**config.mk**
```make
export PLATFORM = asap7
export DESIGN_NAME = cgol_gen_engine
export DESIGN_NICKNAME = d
export VERILOG_FILES = /design/src/rtl/cgol_pkg.sv /design/src/rtl/cgol_row_next.sv /design/src/rtl/cgol_gen_engine.sv
export SDC_FILE = /design/constraint.sdc
export NUM_CORES = 1
export LEC_CHECK = 0
export BUFFER_PORTS_ARGS = -buffer_cell BUFx2_ASAP7_75t_R
export CORE_MARGIN = 1
export CORE_UTILIZATION = 65
export CORNER = TC
export CTS_CLUSTER_DIAMETER = 50
export DETAILED_ROUTE_END_ITERATION = 8
export PLACE_DENSITY = 0.85
export SLEW_MARGIN = 25
export SYNTH_ARGS = -nofsm -noshare
export SYNTH_HDL_FRONTEND = slang
export SYNTH_SLANG_ARGS = --single-unit
```
**constraint.sdc**
```tcl
# times in ps, capacitances in fF
create_clock -name ph1 -period 1265 [get_ports ph1]
set_input_delay 126.5 -clock ph1 [delete_from_list [all_inputs] [get_ports ph1]]
set_output_delay 126.5 -clock ph1 [all_outputs]
set_load 1 [all_outputs]
```
**src/rtl/cgol_pkg.sv**
```systemverilog
// cgol_pkg: FSM encodings and Life rule constants shared by the generation engine.
package cgol_pkg;
    localparam int SUM_W = 4;
    typedef logic [1:0] state_t;
    localparam state_t IDLE    = 2'd0;
    localparam state_t COMPUTE = 2'd1;
    localparam state_t SWAP    = 2'd2;
    localparam state_t HOLD    = 2'd3;
    localparam logic [SUM_W-1:0] BIRTH_COUNT = 4'd3;
    localparam logic [SUM_W-1:0] SURVIVE_MIN = 4'd2;
    localparam logic [SUM_W-1:0] SURVIVE_MAX = 4'd3;
endpackage

```
**src/rtl/cgol_row_next.sv**
```systemverilog
// cgol_row_next: next-generation value of one grid row from the rows above, at and below it.
module cgol_row_next
    import cgol_pkg::*;
#(
    parameter int COLS = 8,
    parameter int WRAP = 1
) (
    input  logic [COLS-1:0] above,
    input  logic [COLS-1:0] center,
    input  logic [COLS-1:0] below,
    output logic [COLS-1:0] nxt
);
    logic [COLS+1:0] ea, ec, eb;

    // Pad each row with its wrapped (or dead) edge columns so column c sees bits c..c+2
    function automatic logic [COLS+1:0] ext(input logic [COLS-1:0] r);
        return {WRAP != 0 ? r[0] : 1'b0, r, WRAP != 0 ? r[COLS-1] : 1'b0};
    endfunction

    assign ea = ext(above);
    assign ec = ext(center);
    assign eb = ext(below);

    for (genvar c = 0; c < COLS; c++) begin : g_col
        logic [SUM_W-1:0] sum;
        assign sum = SUM_W'(ea[c]) + SUM_W'(ea[c+1]) + SUM_W'(ea[c+2])
                   + SUM_W'(ec[c]) + SUM_W'(ec[c+2])
                   + SUM_W'(eb[c]) + SUM_W'(eb[c+1]) + SUM_W'(eb[c+2]);
        assign nxt[c] = sum == BIRTH_COUNT || (ec[c+1] && sum >= SURVIVE_MIN && sum <= SURVIVE_MAX);
    end
endmodule

```
**src/rtl/cgol_gen_engine.sv**
```systemverilog
// cgol_gen_engine: double-buffered Game of Life engine computing one row per cycle.
// Define CGOL_STILL_DETECT_EN to add the still output that halts run mode on a still life.
module cgol_gen_engine
    import cgol_pkg::*;
#(
    parameter int COLS   = 8,
    parameter int ROWS   = 8,
    parameter int WRAP   = 1,
    parameter int GEN_W  = 16,
    parameter int HOLD_W = 6
) (
    input  logic                    ph1,
    input  logic                    reset,
    input  logic                    load_en,
    input  logic [$clog2(ROWS)-1:0] load_addr,
    input  logic [COLS-1:0]         load_row,
    input  logic                    step,
    input  logic                    run,
    input  logic [HOLD_W-1:0]       hold_cycles,
    input  logic [$clog2(ROWS)-1:0] rd_addr,
    output logic [COLS-1:0]         rd_row,
    output logic                    busy,
    output logic                    gen_done,
    output logic [GEN_W-1:0]        gen_count
`ifdef CGOL_STILL_DETECT_EN
    ,
    output logic                    still
`endif
);
    localparam int AW = $clog2(ROWS);
    localparam logic [AW:0] ROWS_V = (AW+1)'(ROWS);

    logic [COLS-1:0] front [ROWS];
    logic [COLS-1:0] back  [ROWS];
    state_t          state;
    logic [AW-1:0]   ptr;
    logic [HOLD_W-1:0] hold;
    logic [COLS-1:0] above, below, nxt;
    logic            last, load_ok, halt;

    assign last    = ptr == AW'(ROWS-1);
    assign load_ok = {1'b0, load_addr} < ROWS_V;
    assign rd_row  = {1'b0, rd_addr} < ROWS_V ? front[rd_addr] : '0;
    assign busy    = state != IDLE;
    assign above   = ptr == '0 ? (WRAP != 0 ? front[ROWS-1] : '0) : front[ptr-AW'(1)];
    assign below   = last ? (WRAP != 0 ? front[0] : '0) : front[ptr+AW'(1)];

    cgol_row_next #(.COLS(COLS), .WRAP(WRAP)) u_row (
        .above(above),
        .center(front[ptr]),
        .below(below),
        .nxt(nxt)
    );

`ifdef CGOL_STILL_DETECT_EN
    logic same;
    always_comb begin
        same = 1'b1;
        for (int i = 0; i < ROWS; i++) same = same && back[i] == front[i];
    end
    assign halt = same;
    always_ff @(posedge ph1 or negedge reset) begin
        if (!reset) still <= 1'b0;
        else if (state == SWAP) still <= same;
        else if (state == IDLE && load_en && load_ok) still <= 1'b0;
    end
`else
    assign halt = 1'b0;
`endif

    always_ff @(posedge ph1 or negedge reset) begin
        if (!reset) begin
            for (int i = 0; i < ROWS; i++) begin
                front[i] <= '0;
                back[i]  <= '0;
            end
            state     <= IDLE;
            ptr       <= '0;
            hold      <= '0;
            gen_count <= '0;
            gen_done  <= 1'b0;
        end else begin
            gen_done <= state == SWAP;
            case (state)
                IDLE: begin
                    if (load_en) begin
                        if (load_ok) front[load_addr] <= load_row;
                    end else if (step || run) begin
                        state <= COMPUTE;
                        ptr   <= '0;
                    end
                end
                COMPUTE: begin
                    back[ptr] <= nxt;
                    ptr       <= ptr + AW'(1);
                    if (last) state <= SWAP;
                end
                SWAP: begin
                    front     <= back;
                    gen_count <= gen_count + GEN_W'(1);
                    hold      <= hold_cycles;
                    ptr       <= '0;
                    state     <= !run || halt ? IDLE : hold_cycles != '0 ? HOLD : COMPUTE;
                end
                default: begin
                    hold  <= hold - HOLD_W'(1);
                    ptr   <= '0;
                    state <= !run ? IDLE : hold == HOLD_W'(1) ? COMPUTE : HOLD;
                end
            endcase
        end
    end
endmodule
```
==> qor.yml, run 1 <==
avgRoutedWirePerCell_um: 2.66
synthesis.instances: 1194
final_hold_viol_count: 0
clkTransAtPathRegs_ps: 18
grt.total_usage_pct: 14.7
route.detailed.vias_per_inst: 8.41
total_routed_wire_length_on_the_m2_layer_um: 1180
post_cts_resized: 0
final_max_slew_viol_count: 0
postCtsSetupBuffers: 0
vias: 12215
timing.critical_path.required_ps: 1332
ff2ff_path_depth: 14
run_status: "complete, no violations"
synth_async_sr_flop_share_pct: 100
drt_drc_violations_left: 0
path_max_fanout: 45
ys_ff_latch: 156
grt_remaining_overflow: 0
place.detailed.hpwl_um: 2660
final.min_clock_period_ps: 878
transition_time_at_the_pin_with_the_least_slew_margin_ps: 225
timing.hold.worst.class: "input pin to async pin"
start_kind: "flip-flop"
tritoncts.num_buffers: 17
rows: 58
nets: 1373
die_height_um: 17.8
drive_above_1_share_pct: 26.3
synth_top_flop_cell: "DFFASRHQNx1_ASAP7_75t_R"
chipWidth_um: 17.8
seq_area_frac_synth_pct: 36.4
start_util_pct: 65.8
clock-root-buffer: "BUFx4_ASAP7_75t_R"
cts_max_level: 4
io_pins: 51
first_global_vias: 10796
drt-total-wl_um: 3860
grt_setup_unrepaired: "false"
worst_skew_pair.late_latency_ps: 90
dp_worst_setup_slack_ps: 419
timing.clock.skew_ps: 7.70
crit_path_end_kind: "flip-flop"
tritoncts: "built"
worst-setup-path-type: "flip-flop to flip-flop"
layout_worst_path_cycle_share_pct: 69.4
worst-endpoint-arrival_ps: 944
yosys_warnings: 1
first_pass_iters: 4
core_area_sq_um: 247
netlist-cell-type-count: 44
final_cell_mix: "156 x DFFASRHQNx1_ASAP7_75t_R, 156 x TIEHIx1_ASAP7_75t_R, 129 x NAND2x1_ASAP7_75t_R"
cts_sinks: 156
postRouteAntennaNets: 0
drt_initial_violations: 433
syn_to_final_growth_pct: 7.48
grt_pass1_wl_um: 5910
diodes: 0
fill_cells: 1235
hold_buffers: 0
area_enclosed_by_the_die_boundary_sq_um: 317
report.final.setup_viol: 0
last_weighted_congestion_value_of_the_routability_driven_placer: 0.629
timing.max_cap.violations: 0
route.m4.wl_um: 644
post_synth.cell_area_avg_sq_um: 0.136
setup_tns_ps: 0
io_buffer_count: 50
clk_path_buf_depth: 2
setup_slack_ps: 387
synth.cell_area_sq_um: 163
wl_m3_um: 1950
grt_max_degree: 98
achievable-frequency_mhz: 1140
max-slew-margin-rel_pct: 29.6
cells in the mapped netlist (9+ instances only):
cell type                count  area share, %
AO32x1_ASAP7_75t_R          10           0.72
AO21x1_ASAP7_75t_R         118            6.4
OA211x2_ASAP7_75t_R        120            8.6
AND4x1_ASAP7_75t_R          12           0.75
NOR2x1_ASAP7_75t_R          77            4.1
AO22x1_ASAP7_75t_R          11           0.89
XNOR2x2_ASAP7_75t_R         24            2.4
AND3x1_ASAP7_75t_R          37            2.0
AND2x2_ASAP7_75t_R          52            2.8
OR3x1_ASAP7_75t_R           24            1.3
DFFASRHQNx1_ASAP7_75t_R    156             36
INVx1_ASAP7_75t_R           91            2.4
AOI211x1_ASAP7_75t_R        12            1.3
NAND2x1_ASAP7_75t_R        129            6.9
BUFx2_ASAP7_75t_R           83            3.7
OA21x2_ASAP7_75t_R          28            1.8
FAx1_ASAP7_75t_R            24            3.0
BUFx3_ASAP7_75t_R            9           0.48
AOI21x1_ASAP7_75t_R         78            5.6
OR2x2_ASAP7_75t_R           19            1.0
critical path: stages (launching register included):
cell	delay, ps
DFFASRHQNx1_ASAP7_75t_R	155
BUFx3_ASAP7_75t_R	82
INVx5_ASAP7_75t_R	60
AO21x1_ASAP7_75t_R	39
AO22x1_ASAP7_75t_R	27
OR4x1_ASAP7_75t_R	62
FAx1_ASAP7_75t_R	92
XNOR2x2_ASAP7_75t_R	54
FAx1_ASAP7_75t_R	68
FAx1_ASAP7_75t_R	56
XNOR2x2_ASAP7_75t_R	39
AOI21x1_ASAP7_75t_R	11
AOI21x1_ASAP7_75t_R	14
OA21x2_ASAP7_75t_R	39
AO21x1_ASAP7_75t_R	25
metrics by stage:
| stage | utilization, % | instance area (sq um) | hold WS [ps] | instances |
|---|---|---|---|---|
| after global placement | 68.2 | 168 | 58.6 | 1421 |
| after CTS | 70.7 | 175 | 54.4 | 1453 |
| after global routing | 70.7 | 175 | 53.8 | 1453 |
| after detailed placement | 68.2 | 168 | 59.3 | 1421 |
| after floorplan | - | 169 | 58.1 | 1349 |
| final | 70.7 | 175 | 52.6 | 1453 |
path summary, 6_finish.rpt:
path,from,endpoint,slack (ps)
worst max-delay path,ptr[1]$_DFFE_PN0P_,back[39]$_DFFE_PN0P_,387
worst min-delay path,reset,back[54]$_DFFE_PN0P_,53
worst max register to register,ptr[1]$_DFFE_PN0P_,back[39]$_DFFE_PN0P_,387
worst min register to register,back[21]$_DFFE_PN0P_,front[21]$_DFFE_PN0P_,53
max in group asynchronous,reset,front[3]$_DFFE_PN0P_,1063
min in group ph1,back[21]$_DFFE_PN0P_,front[21]$_DFFE_PN0P_,53
metal layers:
| layer | global-route usage, % | vias to the layer above |
|---|---|---|
| M1 | - | 4191 |
| M2 | 34.4 | 6767 |
| M3 | 29.8 | 1170 |
| M4 | 4.81 | 85 |
| M5 | 3.28 | 2 |
| M6 | 0 | 0 |
| M7 | 0 | - |
sequential cells by signal (all words and copies together), names as in the netlist:
register,cells
gen_count,16
front,64
hold,6
ptr,3
gen_done,1
state,2
back,64
final cells by class:
| type | count | area (sq um) | share of cell area (%) |
|---|---|---|---|
| clock buffers | 19 | 3.65 | 2.09 |
| multi-input cells | 841 | 90.5 | 51.8 |
| repair buffers | 56 | 4.26 | 2.44 |
| inverters | 96 | 4.39 | 2.51 |
| clock inverters | 13 | 2.54 | 1.45 |
| tie cells | 156 | 6.82 | 3.91 |
| well taps | 116 | 3.38 | 1.94 |
| flip-flops and latches | 156 | 59.1 | 33.9 |
cell families after synthesis:
group | count (synthesis) | synth area share [%]
AO/OA/AOI/OAI | 417 | 29.2
AND/OR/NAND/NOR | 370 | 20.5
buffers and inverters | 196 | 7.90
flip-flops | 156 | 36.4
XOR/XNOR | 30 | 2.99
adder cells (fa/ha/maj) | 24 | 3.01
other | 1 | 0.0269
Power of run 1 is left out: the tool's default activity adds up to more than one toggle a clock period on the data nets, which glitch-free logic cannot reach.
==> inputs of run 2 (changes only) <==
- ABC_AREA: unset -> 1
- CORE_UTILIZATION: 65 -> 63
- PLACE_DENSITY: 0.85 -> 0.83
- clock period: 1265 -> 920 ps (I/O delays scaled with it)
==> run 2 against run 1 <==
  * Final area increased by 2.9%
  * Count of clock-buffer cells in the layout decreased by 2
  * Critical path depth unchanged
  * Synthesized cell count increased by 6.1%
  * Critical endpoint is now back[35]$_DFFE_PN0P_
==> qor.yml, run 2 <==
drt_drc_violations_left: 0  # unchanged
timing.rr.start: "ptr[0]$_DFFE_PN0P_"
slowest_stage: "NOR2x1_ASAP7_75t_R"
dr.max_layer_used: "M6"
drive_above_1_share_pct: 12.0  # -14 points
grt_pass1_wl_um: 5940  # +0.41%
route.m4.wl_um: 735  # +14%
vias: 12494  # +2.3%
critical_path_cell_count: 14  # unchanged
clk_path_buf_depth: 2  # unchanged
finish.instance_area_sq_um: 180  # +2.9%
grt_setup_unrepaired: "false"
transition_time_at_the_pin_with_the_least_slew_margin_ps: 216  # -9.32 ps
route.detailed.vias_per_inst: 7.98  # -5.1%
worstReg2RegEnd: "back[35]$_DFFE_PN0P_"
tritoncts.num_buffers: 17  # unchanged
max-slew-margin-rel_pct: 32.6  # +2.9 points
placement.cell_area_sq_um: 172  # +2.2%
worst-endpoint-arrival_ps: 835  # -110 ps
final_common_cell: "INVx1_ASAP7_75t_R"
last_weighted_congestion_value_of_the_routability_driven_placer: 0.645  # +2.5%
seq_area_frac_synth_pct: 36.2  # -0.20 points
clkTransAtPathRegs_ps: 21  # +4 ps
postCtsSetupBuffers: 0  # unchanged
chipWidth_um: 18.1  # +1.7%
die_height_um: 18.1  # +1.7%
post_synth.cell_area_avg_sq_um: 0.129  # -5.2%
total_routed_wire_length_on_the_m2_layer_um: 1170  # -0.51%
cts_sinks: 156  # unchanged
avgRoutedWirePerCell_um: 2.52  # -5.0%
ff2ff_path_depth: 14  # unchanged
final.min_clock_period_ps: 770  # -107 ps
grt.total_usage_pct: 14.5  # -0.19 points
start_kind: "flip-flop"
r2r_slack_ps: 150  # -238 ps
hold_buffers: 0  # unchanged
timing.critical_path.cells: "BUFx3 -> NOR2x1 -> XOR2x2 -> AO21x1 -> AND2x2 -> XOR2x2 -> FAx1 -> FAx1 -> INVx1 -> AND3x1 -> AO21x1 -> AOI21x1 -> NAND2x2 -> AOI21x1"
netlist-cell-type-count: 39  # -11%
ys_ff_latch: 156  # unchanged
postRouteAntennaNets: 0  # unchanged
final_hold_viol_count: 0  # unchanged
io_pins: 51  # unchanged
timing.clock.skew_ps: 7.56  # -0.137 ps
grt_max_degree: 122  # +24%
worst-setup-path-type: "flip-flop to flip-flop"
nets: 1484  # +8.1%
rows: 59  # +1.7%
place.detailed.hpwl_um: 2910  # +9.3%
yosys-top-cells-area: "DFFASRHQNx1_ASAP7_75t_R 36%, AO21x1_ASAP7_75t_R 9.4%, NOR2x1_ASAP7_75t_R 9.4%, AOI21x1_ASAP7_75t_R 5.9%, INVx1_ASAP7_75t_R 5.6%"
achievable-frequency_mhz: 1300  # +14%
worst_skew_pair.late_latency_ps: 89  # about the same
post_cts_resized: 0  # unchanged
diodes: 0  # unchanged
largest_registers: "back: 64 flops, front: 64 flops, gen_count: 16 flops"
first_global_vias: 10810  # +0.13%
final_core_utilization_pct: 70.4  # -0.38 points
setup_tns_ps: 0  # unchanged
core_area_sq_um: 255  # +3.5%
synth_top_cell_area_share_pct: 36.2  # -0.20 points
tritoncts: "built"
cpPeakStageDelay_ps: 122  # -33 ps
layout_worst_path_cycle_share_pct: 83.7  # +14 points
wl_m3_um: 1960  # +0.56%
fill_cells: 1359  # +10%
post-synth-top-area-cell: "DFFASRHQNx1_ASAP7_75t_R"
io_buffer_count: 50  # unchanged
drt-total-wl_um: 3950  # +2.4%
first_pass_iters: 4  # unchanged
synthTopCellsByCount: "210 x INVx1_ASAP7_75t_R, 176 x AO21x1_ASAP7_75t_R, 175 x NOR2x1_ASAP7_75t_R"
critical_path_buf_inv_count: 2  # unchanged
drt_initial_violations: 446  # +3.0%
synth_async_sr_flop_share_pct: 100  # unchanged
grt_remaining_overflow: 0  # unchanged
yosys_warnings: 1  # unchanged
path_delay_family: "simple AND/OR/NAND/NOR gates"
syn_to_final_growth_pct: 9.99
area_enclosed_by_the_die_boundary_sq_um: 328  # +3.3%
crit_path_start: "ptr[0]$_DFFE_PN0P_"
report.final.setup_viol: 0  # unchanged
timing.critical_path.required_ps: 984  # -347 ps
start_util_pct: 64.0  # -1.9 points
timing.max_cap.violations: 0  # unchanged
cts_max_level: 4  # unchanged
synth_top_flop_cell: "DFFASRHQNx1_ASAP7_75t_R"
final_cell_mix: "210 x INVx1_ASAP7_75t_R, 176 x AO21x1_ASAP7_75t_R, 175 x NOR2x1_ASAP7_75t_R"
final_max_slew_viol_count: 0  # unchanged
path_max_fanout: 53  # +18%
synthesis.instances: 1267  # +6.1%
timing.hold.worst.class: "input pin to async pin"
synth.cell_area_sq_um: 163  # +0.56%
crit_path_end_kind: "flip-flop"
clock-root-buffer: "BUFx4_ASAP7_75t_R"
post-synth-top-count-cell: "INVx1_ASAP7_75t_R"
run_status: "complete, no violations"
==> run 2: final cells by class <==
cell class / instances / area, sq um / share of cell area (%)
Clock buffer: 17 / 3.37 / 1.87
Timing Repair Buffer: 57 / 5.22 / 2.90
Inverter: 215 / 9.58 / 5.33
Sequential cell: 156 / 59.1 / 32.9
Clock inverter: 15 / 3.09 / 1.72
Tie cell: 156 / 6.82 / 3.80
Tap cell: 118 / 3.44 / 1.91
Multi-Input combinational cell: 832 / 89.1 / 49.6
==> run 2: cells by family after synthesis <==
kind of cell / count (synthesis) / share of synthesized area [%]
xor+xnor: 29 / 2.85
other cells: 1 / 0.0268
fa+ha+maj: 24 / 3.00
buf+inv: 278 / 9.27
flops: 156 / 36.2
compound gates: 420 / 27.8
simple gates: 359 / 20.9
==> run 2: worst max-delay path by stage <==
| stage | endpoint | slack [ps] |
|---|---|---|
| 5_1_grt | back[14]$_DFFE_PN0P_ | 131 |
| 4_1_cts | back[51]$_DFFE_PN0P_ | 157 |
| 3_3_place_gp | back[35]$_DFFE_PN0P_ | 175 |
| 2_1_floorplan | back[15]$_DFFE_PN0P_ | 325 |
| 6_report | back[35]$_DFFE_PN0P_ | 150 |
| 3_5_place_dp | back[35]$_DFFE_PN0P_ | 163 |
==> run 2: layer usage <==
layer / GRT usage (%) / vias to the layer above
M1: - / 4345
M3: 29.3 / 1312
M5: 2.55 / 4
M2: 34.9 / 6720
M6: 0 / 0
M7: 0 / -
M4: 4.49 / 113
==> run 2: through the flow <==
stage          cells  hold slack (ps)  setup WS (ps)
2_1_floorplan   1422             59.2            325
3_3_place_gp    1530             63.1            175
3_5_place_dp    1530             62.2            163
4_1_cts         1562             17.3            157
5_1_grt         1566             12.8            131
6_report        1566             15.2            150
Power of run 2 is left out for the same reason.
